The PDK used here is IHP SG13G2 with a modified .lib file: the timing, capacitance and power values were changed, while the .lef, .gds and wire RC files are unchanged. All results below are for the modified .lib, and differ from what the original PDK gives.

<file path="src/rtl/pwm_mode_gen.sv">
// Key-selected multi-channel PWM generator with synchronised, debounced mode keys.
// Mode changes are deferred to the period wrap so every emitted pulse is full length.
module pwm_mode_gen #(
  parameter int unsigned CNT_W       = 16,
  parameter int unsigned PERIOD_A    = 500,
  parameter int unsigned LOW_A       = 200,
  parameter int unsigned PERIOD_B    = 625,
  parameter int unsigned LOW_B       = 400,
  parameter int unsigned NCH         = 2,
  parameter int unsigned PHASE_STEP  = 0,
  parameter int unsigned SYNC_STAGES = 2,
  parameter int unsigned DB_CYC      = 4
) (
  input  logic           clk,
  input  logic           rst,
  input  logic           key0,
  input  logic           key1,
  output logic           led0,
  output logic           led1,
  output logic [NCH-1:0] pwm,
  output logic           tick
);

  localparam int unsigned PH_W = CNT_W + 1;
  localparam int unsigned DB_W = (DB_CYC > 1) ? $clog2(DB_CYC) : 1;

  localparam logic [CNT_W-1:0] PER_A   = CNT_W'(PERIOD_A);
  localparam logic [CNT_W-1:0] PER_B   = CNT_W'(PERIOD_B);
  localparam logic [CNT_W-1:0] LOW_A_C = CNT_W'(LOW_A);
  localparam logic [CNT_W-1:0] LOW_B_C = CNT_W'(LOW_B);
  localparam logic [DB_W-1:0]  DB_LAST = DB_W'(DB_CYC - 1);

  typedef enum logic [1:0] {
    IDLE  = 2'd0,
    RUN_A = 2'd1,
    RUN_B = 2'd2
  } state_t;

  state_t                      state, state_nxt;
  state_t                      pending, pending_nxt;
  logic [CNT_W-1:0]            cnt, cnt_nxt;
  logic [CNT_W-1:0]            per_c, low_c;
  logic                        wrap_c;
  logic [NCH-1:0]              pwm_nxt;
  logic [1:0]                  key_raw;
  logic [1:0][SYNC_STAGES-1:0] sync_q;
  logic [1:0]                  k_sync;
  logic [1:0]                  k_db;
  logic [1:0][DB_W-1:0]        db_cnt;

  // Index 1 carries key0, index 0 carries key1, matching the {k0,k1} request code.
  assign key_raw = {key0, key1};
  assign k_sync  = {sync_q[1][SYNC_STAGES-1], sync_q[0][SYNC_STAGES-1]};

  // Synchroniser chain and stability counter per key.
  always_ff @(posedge clk) begin
    if (rst) begin
      sync_q <= '0;
      k_db   <= '0;
      db_cnt <= '0;
    end else begin
      for (int k = 0; k < 2; k++) begin
        sync_q[k] <= {sync_q[k][SYNC_STAGES-2:0], key_raw[k]};
        if (k_sync[k] == k_db[k]) begin
          db_cnt[k] <= '0;
        end else if (db_cnt[k] == DB_LAST) begin
          k_db[k]   <= k_sync[k];
          db_cnt[k] <= '0;
        end else begin
          db_cnt[k] <= db_cnt[k] + DB_W'(1);
        end
      end
    end
  end

  // Latest debounced request wins; 00 keeps whatever was asked for last.
  always_comb begin
    pending_nxt = pending;
    case (k_db)
      2'b01:   pending_nxt = RUN_A;
      2'b10:   pending_nxt = RUN_B;
      2'b11:   pending_nxt = IDLE;
      default: pending_nxt = pending;
    endcase
  end

  always_comb begin
    per_c = PER_A;
    low_c = LOW_A_C;
    if (state == RUN_B) begin
      per_c = PER_B;
      low_c = LOW_B_C;
    end
  end

  // Period counter; the pending mode is only adopted on wrap.
  always_comb begin
    state_nxt = state;
    cnt_nxt   = cnt;
    wrap_c    = 1'b0;
    case (state)
      IDLE: begin
        cnt_nxt = '0;
        if (pending != IDLE) state_nxt = pending;
      end
      RUN_A, RUN_B: begin
        if (cnt == per_c - CNT_W'(1)) begin
          cnt_nxt   = '0;
          wrap_c    = 1'b1;
          state_nxt = pending;
        end else begin
          cnt_nxt = cnt + CNT_W'(1);
        end
      end
      default: begin
        state_nxt = IDLE;
        cnt_nxt   = '0;
      end
    endcase
  end

  // Per-channel phase is the shared count shifted by i*PHASE_STEP, folded into [0,P).
  always_comb begin
    logic [PH_W-1:0] ph;
    ph      = '0;
    pwm_nxt = '0;
    for (int i = 0; i < NCH; i++) begin
      ph = {1'b0, cnt} + PH_W'(i * PHASE_STEP);
      if (ph >= {1'b0, per_c}) ph = ph - {1'b0, per_c};
      pwm_nxt[i] = (state != IDLE) && (ph >= {1'b0, low_c});
    end
  end

  always_ff @(posedge clk) begin
    if (rst) begin
      state   <= IDLE;
      pending <= IDLE;
      cnt     <= '0;
      pwm     <= '0;
      tick    <= 1'b0;
      led0    <= 1'b0;
      led1    <= 1'b0;
    end else begin
      state   <= state_nxt;
      pending <= pending_nxt;
      cnt     <= cnt_nxt;
      pwm     <= pwm_nxt;
      tick    <= wrap_c;
      led0    <= (state == RUN_A);
      led1    <= (state == RUN_B);
    end
  end

endmodule
</file>
<file path="config.mk">
export PLATFORM = ihp-sg13g2
export DESIGN_NAME = pwm_mode_gen
export DESIGN_NICKNAME = d
export VERILOG_FILES = /design/src/rtl/pwm_mode_gen.sv
export SDC_FILE = /design/constraint.sdc
export NUM_CORES = 1
export LEC_CHECK = 0
export BUFFER_PORTS_ARGS = -buffer_cell sg13g2_buf_2
export CORE_MARGIN = 22
export CORE_UTILIZATION = 41
export DETAILED_ROUTE_END_ITERATION = 8
export GPL_ROUTABILITY_DRIVEN = 1
export LIB_FILES = /design/modified/sg13g2_stdcell_typ_1p20V_25C.lib
export PLACE_DENSITY_LB_ADDON = 0.1
export REMOVE_ABC_BUFFERS = 1
export SYNTH_ARGS = -nofsm -noshare
export SYNTH_HDL_FRONTEND = slang
export SYNTH_SLANG_ARGS = --single-unit
export TNS_END_PERCENT = 5
</file>
<file path="constraint.sdc">
create_clock -name clk -period 4.15 [get_ports clk]
set_input_delay 0.83 -clock clk [delete_from_list [all_inputs] [get_ports clk]]
set_output_delay 0.83 -clock clk [all_outputs]
set_load 0.02 [all_outputs]
</file>
<file path="ihp-sg13g2_excerpts/config.mk">
# Excerpt of ihp-sg13g2/config.mk
# The design's config.mk overrides what is set with ?=.
export DONT_USE_CELLS += \
sg13g2_lgcp_1 \
sg13g2_sighold \
sg13g2_slgcp_1 \
sg13g2_dfrbp_2
export MIN_ROUTING_LAYER    ?= Metal2
export MAX_ROUTING_LAYER    ?= Metal5
</file>
<file path="ihp-sg13g2_excerpts/tech.lef">
# Excerpt of ihp-sg13g2/lef/sg13g2_tech.lef
LAYER Metal1
  TYPE ROUTING ;
  DIRECTION HORIZONTAL ;
  PITCH 0.42 ;
  WIDTH 0.16 ;
END Metal1
LAYER Metal2
  TYPE ROUTING ;
  DIRECTION VERTICAL ;
  PITCH 0.48 ;
  WIDTH 0.20 ;
END Metal2
LAYER Metal3
  TYPE ROUTING ;
  DIRECTION HORIZONTAL ;
  PITCH 0.42 ;
  WIDTH 0.20 ;
END Metal3
LAYER Metal4
  TYPE ROUTING ;
  DIRECTION VERTICAL ;
  PITCH 0.48 ;
  WIDTH 0.20 ;
END Metal4
LAYER Metal5
  TYPE ROUTING ;
  DIRECTION HORIZONTAL ;
  PITCH 0.42 ;
  WIDTH 0.20 ;
END Metal5
# Excerpt of ihp-sg13g2/lef/sg13g2_stdcell.lef
SITE CoreSite
  CLASS CORE ;
  SIZE 0.48 BY 3.78 ;
END CoreSite
</file>
<file path="ihp-sg13g2_excerpts/setRC.tcl">
# Excerpt of ihp-sg13g2/setRC.tcl
# Resistance in kohm and capacitance in pF, per um of wire. Final timing uses extracted values instead.
set_layer_rc -layer Metal2 -resistance 2.53519E-03 -capacitance 1.69121E-04
set_layer_rc -layer Metal3 -resistance 1.54329E-03 -capacitance 1.82832E-04
set_layer_rc -layer Metal4 -resistance 6.31424E-04 -capacitance 1.66454E-04
set_layer_rc -layer Metal5 -resistance 6.84051E-04 -capacitance 8.57431E-05
set_wire_rc -signal -resistance 2.07259E-03 -capacitance 1.73072E-04
set_wire_rc -clock -resistance 2.48603E-03 -capacitance 1.44812E-04
</file>
<file path="ihp-sg13g2_excerpts/modified/cells.lib">
/* Modified .lib (not the original IHP SG13G2 values) */
/* Excerpt of the modified library that the flow read. Cells: for some kinds of gate, the type with
   the most instances after synthesis of the first run. It also covers part of the worst setup path
   after layout of the first run. Delay tables are given for some arcs of that path, cut to the rows
   and columns near its slews and loads. Of an arc's conditions, only those that set its delay on
   the path are kept. The other tables are samples, cut to their first index points. Everything else
   is left out. */
/* /design/modified/sg13g2_stdcell_typ_1p20V_25C.lib (modified) */
library (sg13g2_stdcell_typ_1p20V_25C) {
  delay_model : table_lookup;
  capacitive_load_unit (1,pf);
  leakage_power_unit : "1pW";
  time_unit : "1ns";
  voltage_unit : "1V";
  nom_voltage : 1.2;
  power_lut_template (POWER_7x7ds1) {
    variable_1 : input_transition_time;
    variable_2 : total_output_net_capacitance;
  }
  lu_table_template (TIMING_DELAY_7x7ds1) {
    variable_1 : input_net_transition;
    variable_2 : total_output_net_capacitance;
  }
  power_lut_template (passive_POWER_7x1ds1) {
    variable_1 : input_transition_time;
  }
  cell (sg13g2_a21oi_1) {
    area : 9.072;
    cell_leakage_power : 85.8578;
    pin (Y) {
      direction : "output";
      function : "!((A1*A2)+B1)";
      max_capacitance : 0.3;
    }
    pin (A1) {
      direction : "input";
      capacitance : 0.0029235;
    }
    pin (A2) {
      direction : "input";
      capacitance : 0.00295801;
    }
    pin (B1) {
      direction : "input";
      capacitance : 0.00279194;
    }
  }
  cell (sg13g2_a221oi_1) {
    area : 14.5152;
    pin (Y) {
      direction : "output";
      function : "!((A1*A2)+(B1*B2)+C1)";
      max_capacitance : 0.3;
      timing () {
        related_pin : "C1";
        timing_sense : negative_unate;
        timing_type : combinational;
        when : "(!A1 * !A2 * B1 * !B2)";
        cell_rise (TIMING_DELAY_7x7ds1) {
          index_1 ("0.0186, 0.0966");
          index_2 ("0.001, 0.0234");
          values ( \
            "0.0504934, 0.189145", \
            "0.0740637, 0.215949" \
          );
        }
      }
    }
    pin (A1) {
      direction : "input";
      capacitance : 0.00287755;
    }
    pin (A2) {
      direction : "input";
      capacitance : 0.0029124;
    }
    pin (B1) {
      direction : "input";
      capacitance : 0.00283679;
    }
    pin (B2) {
      direction : "input";
      capacitance : 0.00292997;
    }
    pin (C1) {
      direction : "input";
      capacitance : 0.00277022;
    }
  }
  cell (sg13g2_and4_1) {
    area : 14.5152;
    cell_leakage_power : 148.871;
    pin (X) {
      direction : "output";
      function : "(A*B*C*D)";
      max_capacitance : 0.3;
      timing () {
        related_pin : "A";
        timing_sense : positive_unate;
        timing_type : combinational;
        cell_rise (TIMING_DELAY_7x7ds1) {
          index_1 ("0.0966, 0.174, 0.3294");
          index_2 ("0.001, 0.0234");
          values ( \
            "0.165439, 0.261525", \
            "0.193689, 0.290829", \
            "0.236339, 0.335795" \
          );
        }
      }
    }
    pin (A) {
      direction : "input";
      capacitance : 0.00227498;
    }
    pin (B) {
      direction : "input";
      capacitance : 0.00239596;
    }
    pin (C) {
      direction : "input";
      capacitance : 0.00239154;
    }
    pin (D) {
      direction : "input";
      capacitance : 0.00239918;
    }
  }
  cell (sg13g2_buf_1) {
    area : 7.2576;
    cell_leakage_power : 112.523;
    pin (X) {
      direction : "output";
      function : "A";
      max_capacitance : 0.3;
      timing () {
        related_pin : "A";
        timing_sense : positive_unate;
        timing_type : combinational;
        cell_rise (TIMING_DELAY_7x7ds1) {
          index_1 ("0.0186, 0.0966, 0.174");
          index_2 ("0.001, 0.0234");
          values ( \
            "0.0372757, 0.0864863", \
            "0.0622307, 0.111921", \
            "0.077841, 0.128084" \
          );
        }
      }
    }
    pin (A) {
      direction : "input";
      capacitance : 0.00160701;
    }
  }
  cell (sg13g2_dfrbpq_1) {
    area : 48.9888;
    cell_leakage_power : 408.413;
    pin (Q) {
      direction : "output";
      function : "IQ";
      max_capacitance : 0.3;
      timing () {
        related_pin : "CLK";
        timing_sense : non_unate;
        timing_type : rising_edge;
        cell_fall (TIMING_DELAY_7x7ds1) {
          index_1 ("0.0186, 0.0966, 0.174");
          index_2 ("0.001, 0.0234");
          values ( \
            "0.178971, 0.242577", \
            "0.222597, 0.286349", \
            "0.251925, 0.315644" \
          );
        }
      }
    }
    pin (CLK) {
      direction : "input";
      capacitance : 0.00240962;
      internal_power () {
        rise_power (passive_POWER_7x1ds1) {
          index_1 ("0.0186, 0.0966, 0.174");
          values ( \
            "0.0133666, 0.0128992, 0.0129311" \
          );
        }
      }
    }
    pin (D) {
      direction : "input";
      capacitance : 0.00123507;
    }
    pin (RESET_B) {
      direction : "input";
      capacitance : 0.00442539;
    }
    ff (IQ,IQN) {
      clear : "RESET_B'";
      clocked_on : "CLK";
      next_state : "D";
    }
  }
  cell (sg13g2_inv_1) {
    area : 5.4432;
    cell_leakage_power : 71.1936;
    pin (Y) {
      direction : "output";
      function : "!(A)";
      max_capacitance : 0.3;
      timing () {
        related_pin : "A";
        timing_sense : negative_unate;
        timing_type : combinational;
        cell_rise (TIMING_DELAY_7x7ds1) {
          index_1 ("0.0186, 0.0966, 0.174");
          index_2 ("0.001, 0.0234, 0.039");
          values ( \
            "0.0176856, 0.0730113, 0.110198", \
            "0.0342567, 0.109546, 0.148214", \
            "0.042535, 0.138486, 0.181664" \
          );
        }
      }
    }
    pin (A) {
      direction : "input";
      capacitance : 0.00243733;
    }
  }
  cell (sg13g2_nand3_1) {
    area : 9.072;
    cell_leakage_power : 76.7226;
    pin (Y) {
      direction : "output";
      function : "!(A*B*C)";
      max_capacitance : 0.3;
      timing () {
        related_pin : "A";
        timing_sense : negative_unate;
        timing_type : combinational;
        cell_rise (TIMING_DELAY_7x7ds1) {
          index_1 ("0.0186, 0.0966, 0.174");
          index_2 ("0.001, 0.0234");
          values ( \
            "0.0210073, 0.0732975", \
            "0.0404212, 0.108542", \
            "0.0500548, 0.136549" \
          );
        }
      }
    }
    pin (A) {
      direction : "input";
      capacitance : 0.00311015;
    }
    pin (B) {
      direction : "input";
      capacitance : 0.00325025;
    }
    pin (C) {
      direction : "input";
      capacitance : 0.0032175;
    }
  }
  cell (sg13g2_nor2_1) {
    area : 7.2576;
    cell_leakage_power : 134.336;
    pin (Y) {
      direction : "output";
      function : "!(A+B)";
      max_capacitance : 0.3;
      internal_power () {
        related_pin : "B";
        rise_power (POWER_7x7ds1) {
          index_1 ("0.0186, 0.0966");
          index_2 ("0.001, 0.0234, 0.039");
          values ( \
            "0.00242614, 0.00287993, 0.00288265", \
            "0.00233554, 0.00260482, 0.0026434" \
          );
        }
      }
    }
    pin (A) {
      direction : "input";
      capacitance : 0.00307109;
    }
    pin (B) {
      direction : "input";
      capacitance : 0.00294825;
    }
  }
  cell (sg13g2_nor3_1) {
    area : 9.072;
    pin (Y) {
      direction : "output";
      function : "!(A+B+C)";
      max_capacitance : 0.3;
      timing () {
        related_pin : "C";
        timing_sense : negative_unate;
        timing_type : combinational;
        cell_fall (TIMING_DELAY_7x7ds1) {
          index_1 ("0.0186, 0.0966, 0.174");
          index_2 ("0.001, 0.0234, 0.039");
          values ( \
            "0.0319779, 0.0982314, 0.142726", \
            "0.0635474, 0.160054, 0.208607", \
            "0.0801458, 0.206075, 0.2631" \
          );
        }
      }
    }
    pin (A) {
      direction : "input";
      capacitance : 0.00304109;
    }
    pin (B) {
      direction : "input";
      capacitance : 0.00305248;
    }
    pin (C) {
      direction : "input";
      capacitance : 0.00292775;
    }
  }
  cell (sg13g2_o21ai_1) {
    area : 9.072;
    cell_leakage_power : 160.833;
    pin (Y) {
      direction : "output";
      function : "!((A1+A2)*B1)";
      max_capacitance : 0.3;
      timing () {
        related_pin : "A1";
        timing_sense : negative_unate;
        timing_type : combinational;
        cell_rise (TIMING_DELAY_7x7ds1) {
          index_1 ("0.0186, 0.0966");
          index_2 ("0.001, 0.0234, 0.039");
          values ( \
            "0.0728572, 0.243753, 0.360773", \
            "0.10393, 0.279075, 0.396402" \
          );
        }
      }
    }
    pin (A1) {
      direction : "input";
      capacitance : 0.00316926;
    }
    pin (A2) {
      direction : "input";
      capacitance : 0.00314016;
    }
    pin (B1) {
      direction : "input";
      capacitance : 0.00301705;
    }
  }
  cell (sg13g2_or3_1) {
    area : 12.7008;
    pin (X) {
      direction : "output";
      function : "(A+B+C)";
      max_capacitance : 0.3;
      timing () {
        related_pin : "A";
        timing_sense : positive_unate;
        timing_type : combinational;
        cell_fall (TIMING_DELAY_7x7ds1) {
          index_1 ("0.0186, 0.0966, 0.174");
          index_2 ("0.001, 0.0234");
          values ( \
            "0.167536, 0.261965", \
            "0.201566, 0.296191", \
            "0.225322, 0.321437" \
          );
        }
      }
    }
    pin (A) {
      direction : "input";
      capacitance : 0.00249046;
    }
    pin (B) {
      direction : "input";
      capacitance : 0.00242652;
    }
    pin (C) {
      direction : "input";
      capacitance : 0.00230696;
    }
  }
  cell (sg13g2_or4_1) {
    area : 14.5152;
    cell_leakage_power : 112.939;
    pin (X) {
      direction : "output";
      function : "(A+B+C+D)";
      max_capacitance : 0.3;
      timing () {
        related_pin : "D";
        timing_sense : positive_unate;
        timing_type : combinational;
        cell_fall (TIMING_DELAY_7x7ds1) {
          index_1 ("0.0966, 0.174, 0.3294");
          index_2 ("0.001, 0.0234");
          values ( \
            "0.209886, 0.319602", \
            "0.24009, 0.350309", \
            "0.288246, 0.400446" \
          );
        }
      }
    }
    pin (A) {
      direction : "input";
      capacitance : 0.00248434;
    }
    pin (B) {
      direction : "input";
      capacitance : 0.00239726;
    }
    pin (C) {
      direction : "input";
      capacitance : 0.00236581;
    }
    pin (D) {
      direction : "input";
      capacitance : 0.002287;
    }
  }
  cell (sg13g2_tiehi) {
    area : 7.2576;
    cell_leakage_power : 44.1302;
    pin (L_HI) {
      direction : "output";
      function : "1";
    }
  }
  cell (sg13g2_xnor2_1) {
    area : 14.5152;
    cell_leakage_power : 311.627;
    pin (Y) {
      direction : "output";
      function : "!(A^B)";
      max_capacitance : 0.3;
      timing () {
        related_pin : "A";
        timing_sense : non_unate;
        timing_type : combinational;
        cell_rise (TIMING_DELAY_7x7ds1) {
          index_1 ("0.0186, 0.0966, 0.174");
          index_2 ("0.001, 0.0234");
          values ( \
            "0.0658193, 0.225562", \
            "0.0991447, 0.264485", \
            "0.119847, 0.298104" \
          );
        }
      }
      internal_power () {
        related_pin : "B";
        rise_power (POWER_7x7ds1) {
          index_1 ("0.0186, 0.0966");
          index_2 ("0.001, 0.0234");
          values ( \
            "0.00875013, 0.00871376", \
            "0.00837922, 0.00855263" \
          );
        }
      }
    }
    pin (A) {
      direction : "input";
      capacitance : 0.00539692;
    }
    pin (B) {
      direction : "input";
      capacitance : 0.00488478;
    }
  }
}
</file>
(results with the modified .lib)
=== The excerpt's cells in the synthesized netlist of the first run ===
{| class="wikitable"
|+ Cells by type
! cell type !! number !! area (µm²)
|-
| dfrbpq_1 || 34 || 1665.6
|-
| nor2_1 || 31 || 225.0
|-
| xnor2_1 || 14 || 203.2
|-
| nand3_1 || 13 || 117.9
|-
| nor3_1 || 10 || 90.7
|-
| a21oi_1 || 9 || 81.6
|-
| o21ai_1 || 9 || 81.6
|-
| buf_1 || 7 || 50.8
|-
| inv_1 || 7 || 38.1
|-
| and4_1 || 4 || 58.1
|-
| or4_1 || 4 || 58.1
|-
| a221oi_1 || 2 || 29.0
|-
| or3_1 || 1 || 12.7
|-
| tiehi || 1 || 7.3
|-
| other types (21) || 70 || 901.7
|-
| total || 216 || 3621.5
|}

=== Worst setup path after layout of the first run, arc by arc ===
With extracted wires. A load is pins plus wire; the timer also models wire resistance, so a delay can differ from the table's value at that load.

* Path kind: flip-flop to flip-flop
* Clock arrival at the launching flip-flop: 0.1501 ns

{| class="wikitable"
|+ Arc by arc
! cell type !! timing arc !! edge in and out !! input wire delay (ns) !! input transition (ns) !! fanout !! output load (pF) !! arc delay (ns) !! output arrival (ns)
|-
| dfrbpq_1 || CLK->Q || rise->fall || 0.0000 || 0.0253 || 3 || 0.0137 || 0.2186 || 0.3687
|-
| or4_1 || A->X || fall->fall || 0.0001 || 0.0581 || 4 || 0.0204 || 0.3458 || 0.7147
|-
| or4_1 || D->X || fall->fall || 0.0003 || 0.1277 || 4 || 0.0192 || 0.3109 || 1.0258
|-
| and4_1 || D->X || fall->fall || 0.0003 || 0.1223 || 1 || 0.0036 || 0.1517 || 1.1778
|-
| a221oi_1 || C1->Y || fall->rise || 0.0000 || 0.0315 || 2 || 0.0107 || 0.1146 || 1.2925
|-
| and4_1 || A->X || rise->rise || 0.0002 || 0.1620 || 1 || 0.0042 || 0.2030 || 1.4956
|-
| nor3_1 || C->Y || rise->fall || 0.0000 || 0.0518 || 1 || 0.0032 || 0.0533 || 1.5489
|-
| or3_1 || A->X || fall->fall || 0.0000 || 0.0483 || 1 || 0.0020 || 0.1846 || 1.7335
|}

* Data arrival time: 1.7336 ns
* Required time: 4.1666 ns
* Slack: 2.4330 ns

(results with the modified .lib)
==> impl_metrics.csv, run 1 <==
group,metric,value,unit
status,status,"finished clean",
layout,layout.cells.non_filler,263,
synthesis,ys_types,35,
worst_setup_path,cp_slowest_stage_delay,0.35,ns
floorplan,fp.dieW,138,um
worst_setup_path,r2r_cells,7,
drt,post_drt_wl_per_cell,19.0,um
clocking,path_clk_slew,0.03,ns
worst_setup_path,critical_path_buf_inv_count,0,
worst_setup_path,start_kind,"flop",
sta,max_slew_margin,0.875,
layout,fill_cells,527,
clocking,clk_path_buf_depth,2,
sta,fin_skew,0.00283,ns
worst_setup_path,crit_arrival,1.73,ns
worst_hold_path,holdPathStages,1,
drt,drt_iter0_markers,67,
global_route,grt_pass1_wl,8300,um
layout,diodes,0,
global_route,antenna_found_initial,0,
layout,drive_gt1_frac,0.114,
sta,rsz0062_at_grt,"no",
clocking,cts_tree,"built",
clocking,htreeDepth,3,
clocking,cts_made_buffers,9,
place,dpl_worst_slack,2.42,ns
power,p_per_area,184,nW/um2
place,io_buffers,8,
layout,final_nets,263,
layout,fin_util,0.455,
worst_setup_path,regToRegEndpoint,"pwm[0]",
drt,dr.pass1.iters,4,
power,fin_total_pwr,712,uW
floorplan,dieArea,19000,um2
power,power.leakage,0.238,uW
place,place_hpwl,3790,um
drt,antenna_left,0,
synthesis,syn_area_per_cell,16.8,um2
floorplan,taps,0,
worst_setup_path,r2r_start,"cnt[11]",
floorplan,core_area,8490,um2
worst_setup_path,path_cells,"or4_1 -> or4_1 -> and4_1 -> a221oi_1 -> and4_1 -> nor3_1 -> or3_1",
global_route,grt_max_degree,9,
worst_setup_path,cp_slowest_cell,"or4_1",
power,irDropWorstVdd,1.17,mV
floorplan,num_rows,24,
sta,tightest_slew,0.313,ns
global_route,overflow,0,
sta,hold_viol_final,0,
worst_setup_path,crit_family,"simple AND/OR/NAND/NOR gates",
place,dp.cells,248,
synthesis,synthCells,216,
global_route,first_global_vias,1522,
worst_setup_path,crit_cells,7,
worst_setup_path,cp-end-kind,"flop",
clocking,cts_hold_buf,0,
synthesis,synth.yosys.warnings,1,
global_route,grtUsageTotal,0.0393,
worst_setup_path,path_max_fanout,4,
sta,fmax,582,MHz
drt,wl,4980,um
worst_setup_path,worstSetupStartpoint,"cnt[11]",
drt,drcViolationCount,0,
run,maxCapViolations,0,
sta,fin_setup_tns,0,ns
floorplan,start_util,0.426,
drt,via_count,1477,
worst_setup_path,required,4.17,ns
clocking,cts_resized,0,
clocking,clock_sinks,34,
worst_setup_path,endpoint,"pwm[0]",
worst_setup_path,regToRegSetupSlack,2.43,ns
synthesis,synth_seq_cells,34,
place,gp_congestion,0.472,
worst_setup_path,critPathKind,"reg -> reg",
clocking,cts_setup_buffers,0,
sta,setup_viol_count_final,0,
floorplan,pin_count,9,
sta,finalCritPeriodShare,0.414,
layout,syn_to_final_growth,6.66,%
layout,final_cell_mix,"dfrbpq_1, tiehi, nor2_1",
floorplan,die_height,138,um
synthesis,syn_area,3620,um2
sta,setup_slack,2.43,ns
synthesis,ys_seq_area_frac,0.460,
sta,period_minus_slack,1.72,ns
clocking,clk_latency,0.15,ns
drt,routed_via_density,5.62,
worst_hold_path,hold_class,"reg -> reg",
sta,slew_violations,0,
sta,drv_fanout,0,
clocking,clockRootBuffer,"buf_4",
==> routing by layer <==
layer | track usage | routed length [um]
Metal2 | 0.0959 | 2580
Metal3 | 0.0650 | 2350
Metal4 | 0 | 46
Metal5 | 0 | 0
==> Yosys cell counts <==
master,n,area share
dfrbpq_1,34,0.46
nor2_1,31,0.062
xnor2_1,14,0.056
nand2_1,13,0.026
nand3_1,13,0.033
nor3_1,10,0.025
a21oi_1,9,0.023
o21ai_1,9,0.023
buf_1,7,0.014
inv_1,7,0.011
nand4_1,6,0.018
nor2b_1,6,0.015
xor2_1,6,0.024
and4_1,4,0.016
nand2b_1,4,0.010
or4_1,4,0.016
buf_16,3,0.038
buf_2,3,0.0075
buf_8,3,0.020
nor3_2,3,0.014
or2_1,3,0.0075
a21o_1,2,0.0070
a21oi_2,2,0.0080
a221oi_1,2,0.0080
a22oi_1,2,0.0060
and2_1,2,0.0050
and2_2,2,0.0060
and3_1,2,0.0070
nor2_2,2,0.0060
nor4_1,2,0.0060
nor4_2,2,0.012
and3_2,1,0.0035
nor2b_2,1,0.0035
or3_1,1,0.0035
tiehi,1,0.0020
==> cell families (layout without fill, tap and decap cells) <==
group,after synthesis,in the layout,synth area share
simple gates,112,112,0.295
flops,34,34,0.460
compound gates,26,26,0.0741
buf+inv,23,37,0.0892
xor+xnor,20,20,0.0802
other cells,1,34,0.00200
==> worst min-delay path by stage <==
stage                     slack, ns       from         to
final                          0.31  sync_q[2]  k_sync[1]
after global routing           0.33  sync_q[0]  k_sync[0]
after CTS                      0.32  sync_q[2]  k_sync[1]
after detailed placement       0.31  sync_q[2]  k_sync[1]
after global placement         0.30  sync_q[0]  k_sync[0]
after floorplan                0.29  k_sync[0]    k_db[0]
==> registers in the layout (all words and copies together), names as in the netlist <==
register and cells:
cnt 16, db_cnt 4, k_db 2, k_sync 2
pending 2, state 2, sync_q 2, led0 1
led1 1, pwm 1, tick 1
==> where the power goes <==
part / switching [uW] / internal [uW]
Sequential: 0.731 / 540
Clock: 70.5 / 92.5
Combinational: 5.18 / 2.59
Total: 76.4 / 635
==> area by class of cell <==
cell class	count	area, um2	share of cell area
sequential	34	1670	0.431
tie	34	247	0.0639
multi-input combinational	158	1630	0.421
clock inverter	6	32.7	0.00845
clock buffer	9	131	0.0338
inverter	7	38.1	0.00986
timing repair buffer	15	123	0.0319
==> metrics by stage <==
stage	area (um2)	hold slack [ns]
2_1_floorplan	3580	0.295
3_3_place_gp	3700	0.303
3_5_place_dp	3700	0.307
4_1_cts	3860	0.317
5_1_grt	3860	0.334
6_report	3860	0.313
Note: power is estimated with default switching activity, not from simulation.
==> run 2, diff against run 1 <==
Clock period 4.15 ns to 1.7 ns, I/O delays scaled along.
(results with the modified .lib)
==> impl_metrics.csv, run 2 (synthesis results as in run 1) <==
group,metric,value,unit
status,status,"finished clean",
floorplan,core_area,8490,um2
run,maxCapViolations,0,
layout,syn_to_final_growth,10.6,%
drt,drt_iter0_markers,93,
clocking,path_clk_slew,0.03,ns
layout,regMostFlops,"cnt",
power,power.leakage,0.234,uW
floorplan,num_rows,24,
clocking,clockRootBuffer,"buf_4",
worst_setup_path,path_cells,"or4_1 -> or4_1 -> and4_1 -> a221oi_1 -> and4_1 -> nor3_1 -> or3_1",
sta,slew_violations,0,
layout,top_regs,"cnt x16, db_cnt x4",
worst_hold_path,hold_class,"reg -> reg",
sta,fin_skew,0.00369,ns
floorplan,die_height,138,um
layout,design_area,4010,um2
worst_setup_path,path_max_fanout,4,
global_route,grt_max_degree,9,
clocking,clk_latency,0.15,ns
power,p_per_area,435,nW/um2
worst_setup_path,start_kind,"flop",
sta,max_slew_margin,0.891,
sta,fin_setup_tns,0,ns
sta,setup_viol_count_final,0,
global_route,first_global_vias,1641,
place,dp.cells,266,
sta,hold_viol_final,0,
floorplan,start_util,0.426,
place,dpl_cell_area,3830,um2
clocking,htreeDepth,3,
drt,routed_via_density,5.34,
global_route,grt_pass1_wl,8930,um
floorplan,fp.dieW,138,um
clocking,clock_sinks,34,
clocking,clk_path_buf_depth,2,
global_route,overflow,0,
layout,largest_reg_flops,16,
drt,drcViolationCount,0,
global_route,grtUsageTotal,0.0406,
sta,rsz0062_at_grt,"no",
worst_setup_path,critPathKind,"reg -> reg",
layout,final_nets,281,
clocking,cts_tree,"built",
worst_setup_path,cp-end-kind,"flop",
layout,layout.cells.non_filler,281,
global_route,antenna_found_initial,0,
sta,tightest_slew,0.272,ns
sta,fmax,630,MHz
worst_setup_path,cp_slowest_cell,"or4_1",
drt,wl,5100,um
clocking,cts_hold_buf,0,
drt,dr.pass1.iters,3,
place,place_hpwl,3930,um
sta,period_minus_slack,1.59,ns
sta,drv_fanout,0,
worst_setup_path,cp_slowest_stage_delay,0.28,ns
drt,antenna_left,0,
drt,via_count,1501,
worst_setup_path,crit_arrival,1.61,ns
worst_setup_path,required,1.72,ns
floorplan,pin_count,9,
power,irDropWorstVdd,3.81,mV
drt,post_drt_wl_per_cell,18.2,um
layout,diodes,0,
floorplan,dieArea,19000,um2
clocking,cts_made_buffers,9,
place,io_buffers,8,
place,gp_congestion,0.472,
floorplan,taps,0,
sta,finalCritPeriodShare,0.934,
layout,final_cell_mix,"dfrbpq_1, tiehi, nor2_1",
layout,drive_gt1_frac,0.114,
-- run 2: timing repair --
item                       CTS  global route
setup endpoints to repair    0             1
setup buffers                0             0
resized for setup            0             1
-- run 2: area by class of cell --
| type | count | area (um2) |
|---|---|---|
| clock inverters | 6 | 32.7 |
| tie cells | 34 | 247 |
| clock buffers | 9 | 131 |
| multi-input cells | 158 | 1640 |
| inverters | 7 | 38.1 |
| repair buffers | 33 | 256 |
| flip-flops and latches | 34 | 1670 |
| fillers | 512 | 4490 |
-- run 2: report_power, final --
part           internal [uW]  switching, uW
logic                   6.33           12.6
clock network            226            177
registers               1320           1.88
total                   1550            192
-- run 2: through the flow --
stage	hold slack, ns	worst slack, ns	utilization	power, uW
5_1_grt	0.329	0.0116	0.472	1790
2_1_floorplan	0.295	0.176	-	1340
4_1_cts	0.315	0.120	0.471	1760
6_report	0.313	0.112	0.472	1740
3_5_place_dp	0.305	0.128	0.451	1350
3_3_place_gp	0.303	0.152	0.451	1350
-- run 2: critical path, delay by kind of cell (launching register included) --
kind,cells,cell delay (ns)
and+or+nand+nor,6,1.13
DFF,1,0.22
AOI/OAI and AO/OA,1,0.11
-- run 2: layer usage --
metal,routed length [um],GRT usage,vias to the layer above
Metal5,0,0,-
Metal4,15,0,0
Metal3,2570,0.0727,6
Metal2,2520,0.0915,643
Metal1,-,-,852
-- run 2: path summary, 6_finish.rpt --
check | cells past startpoint | start | slack (ns) | endpoint
worst max-delay path | 7 | cnt[11] | 0.11 | pwm[0]
worst min-delay path | 1 | sync_q[0] | 0.31 | k_sync[0]
worst max register to register | 7 | cnt[11] | 0.11 | pwm[0]
worst min register to register | 1 | sync_q[0] | 0.31 | k_sync[0]
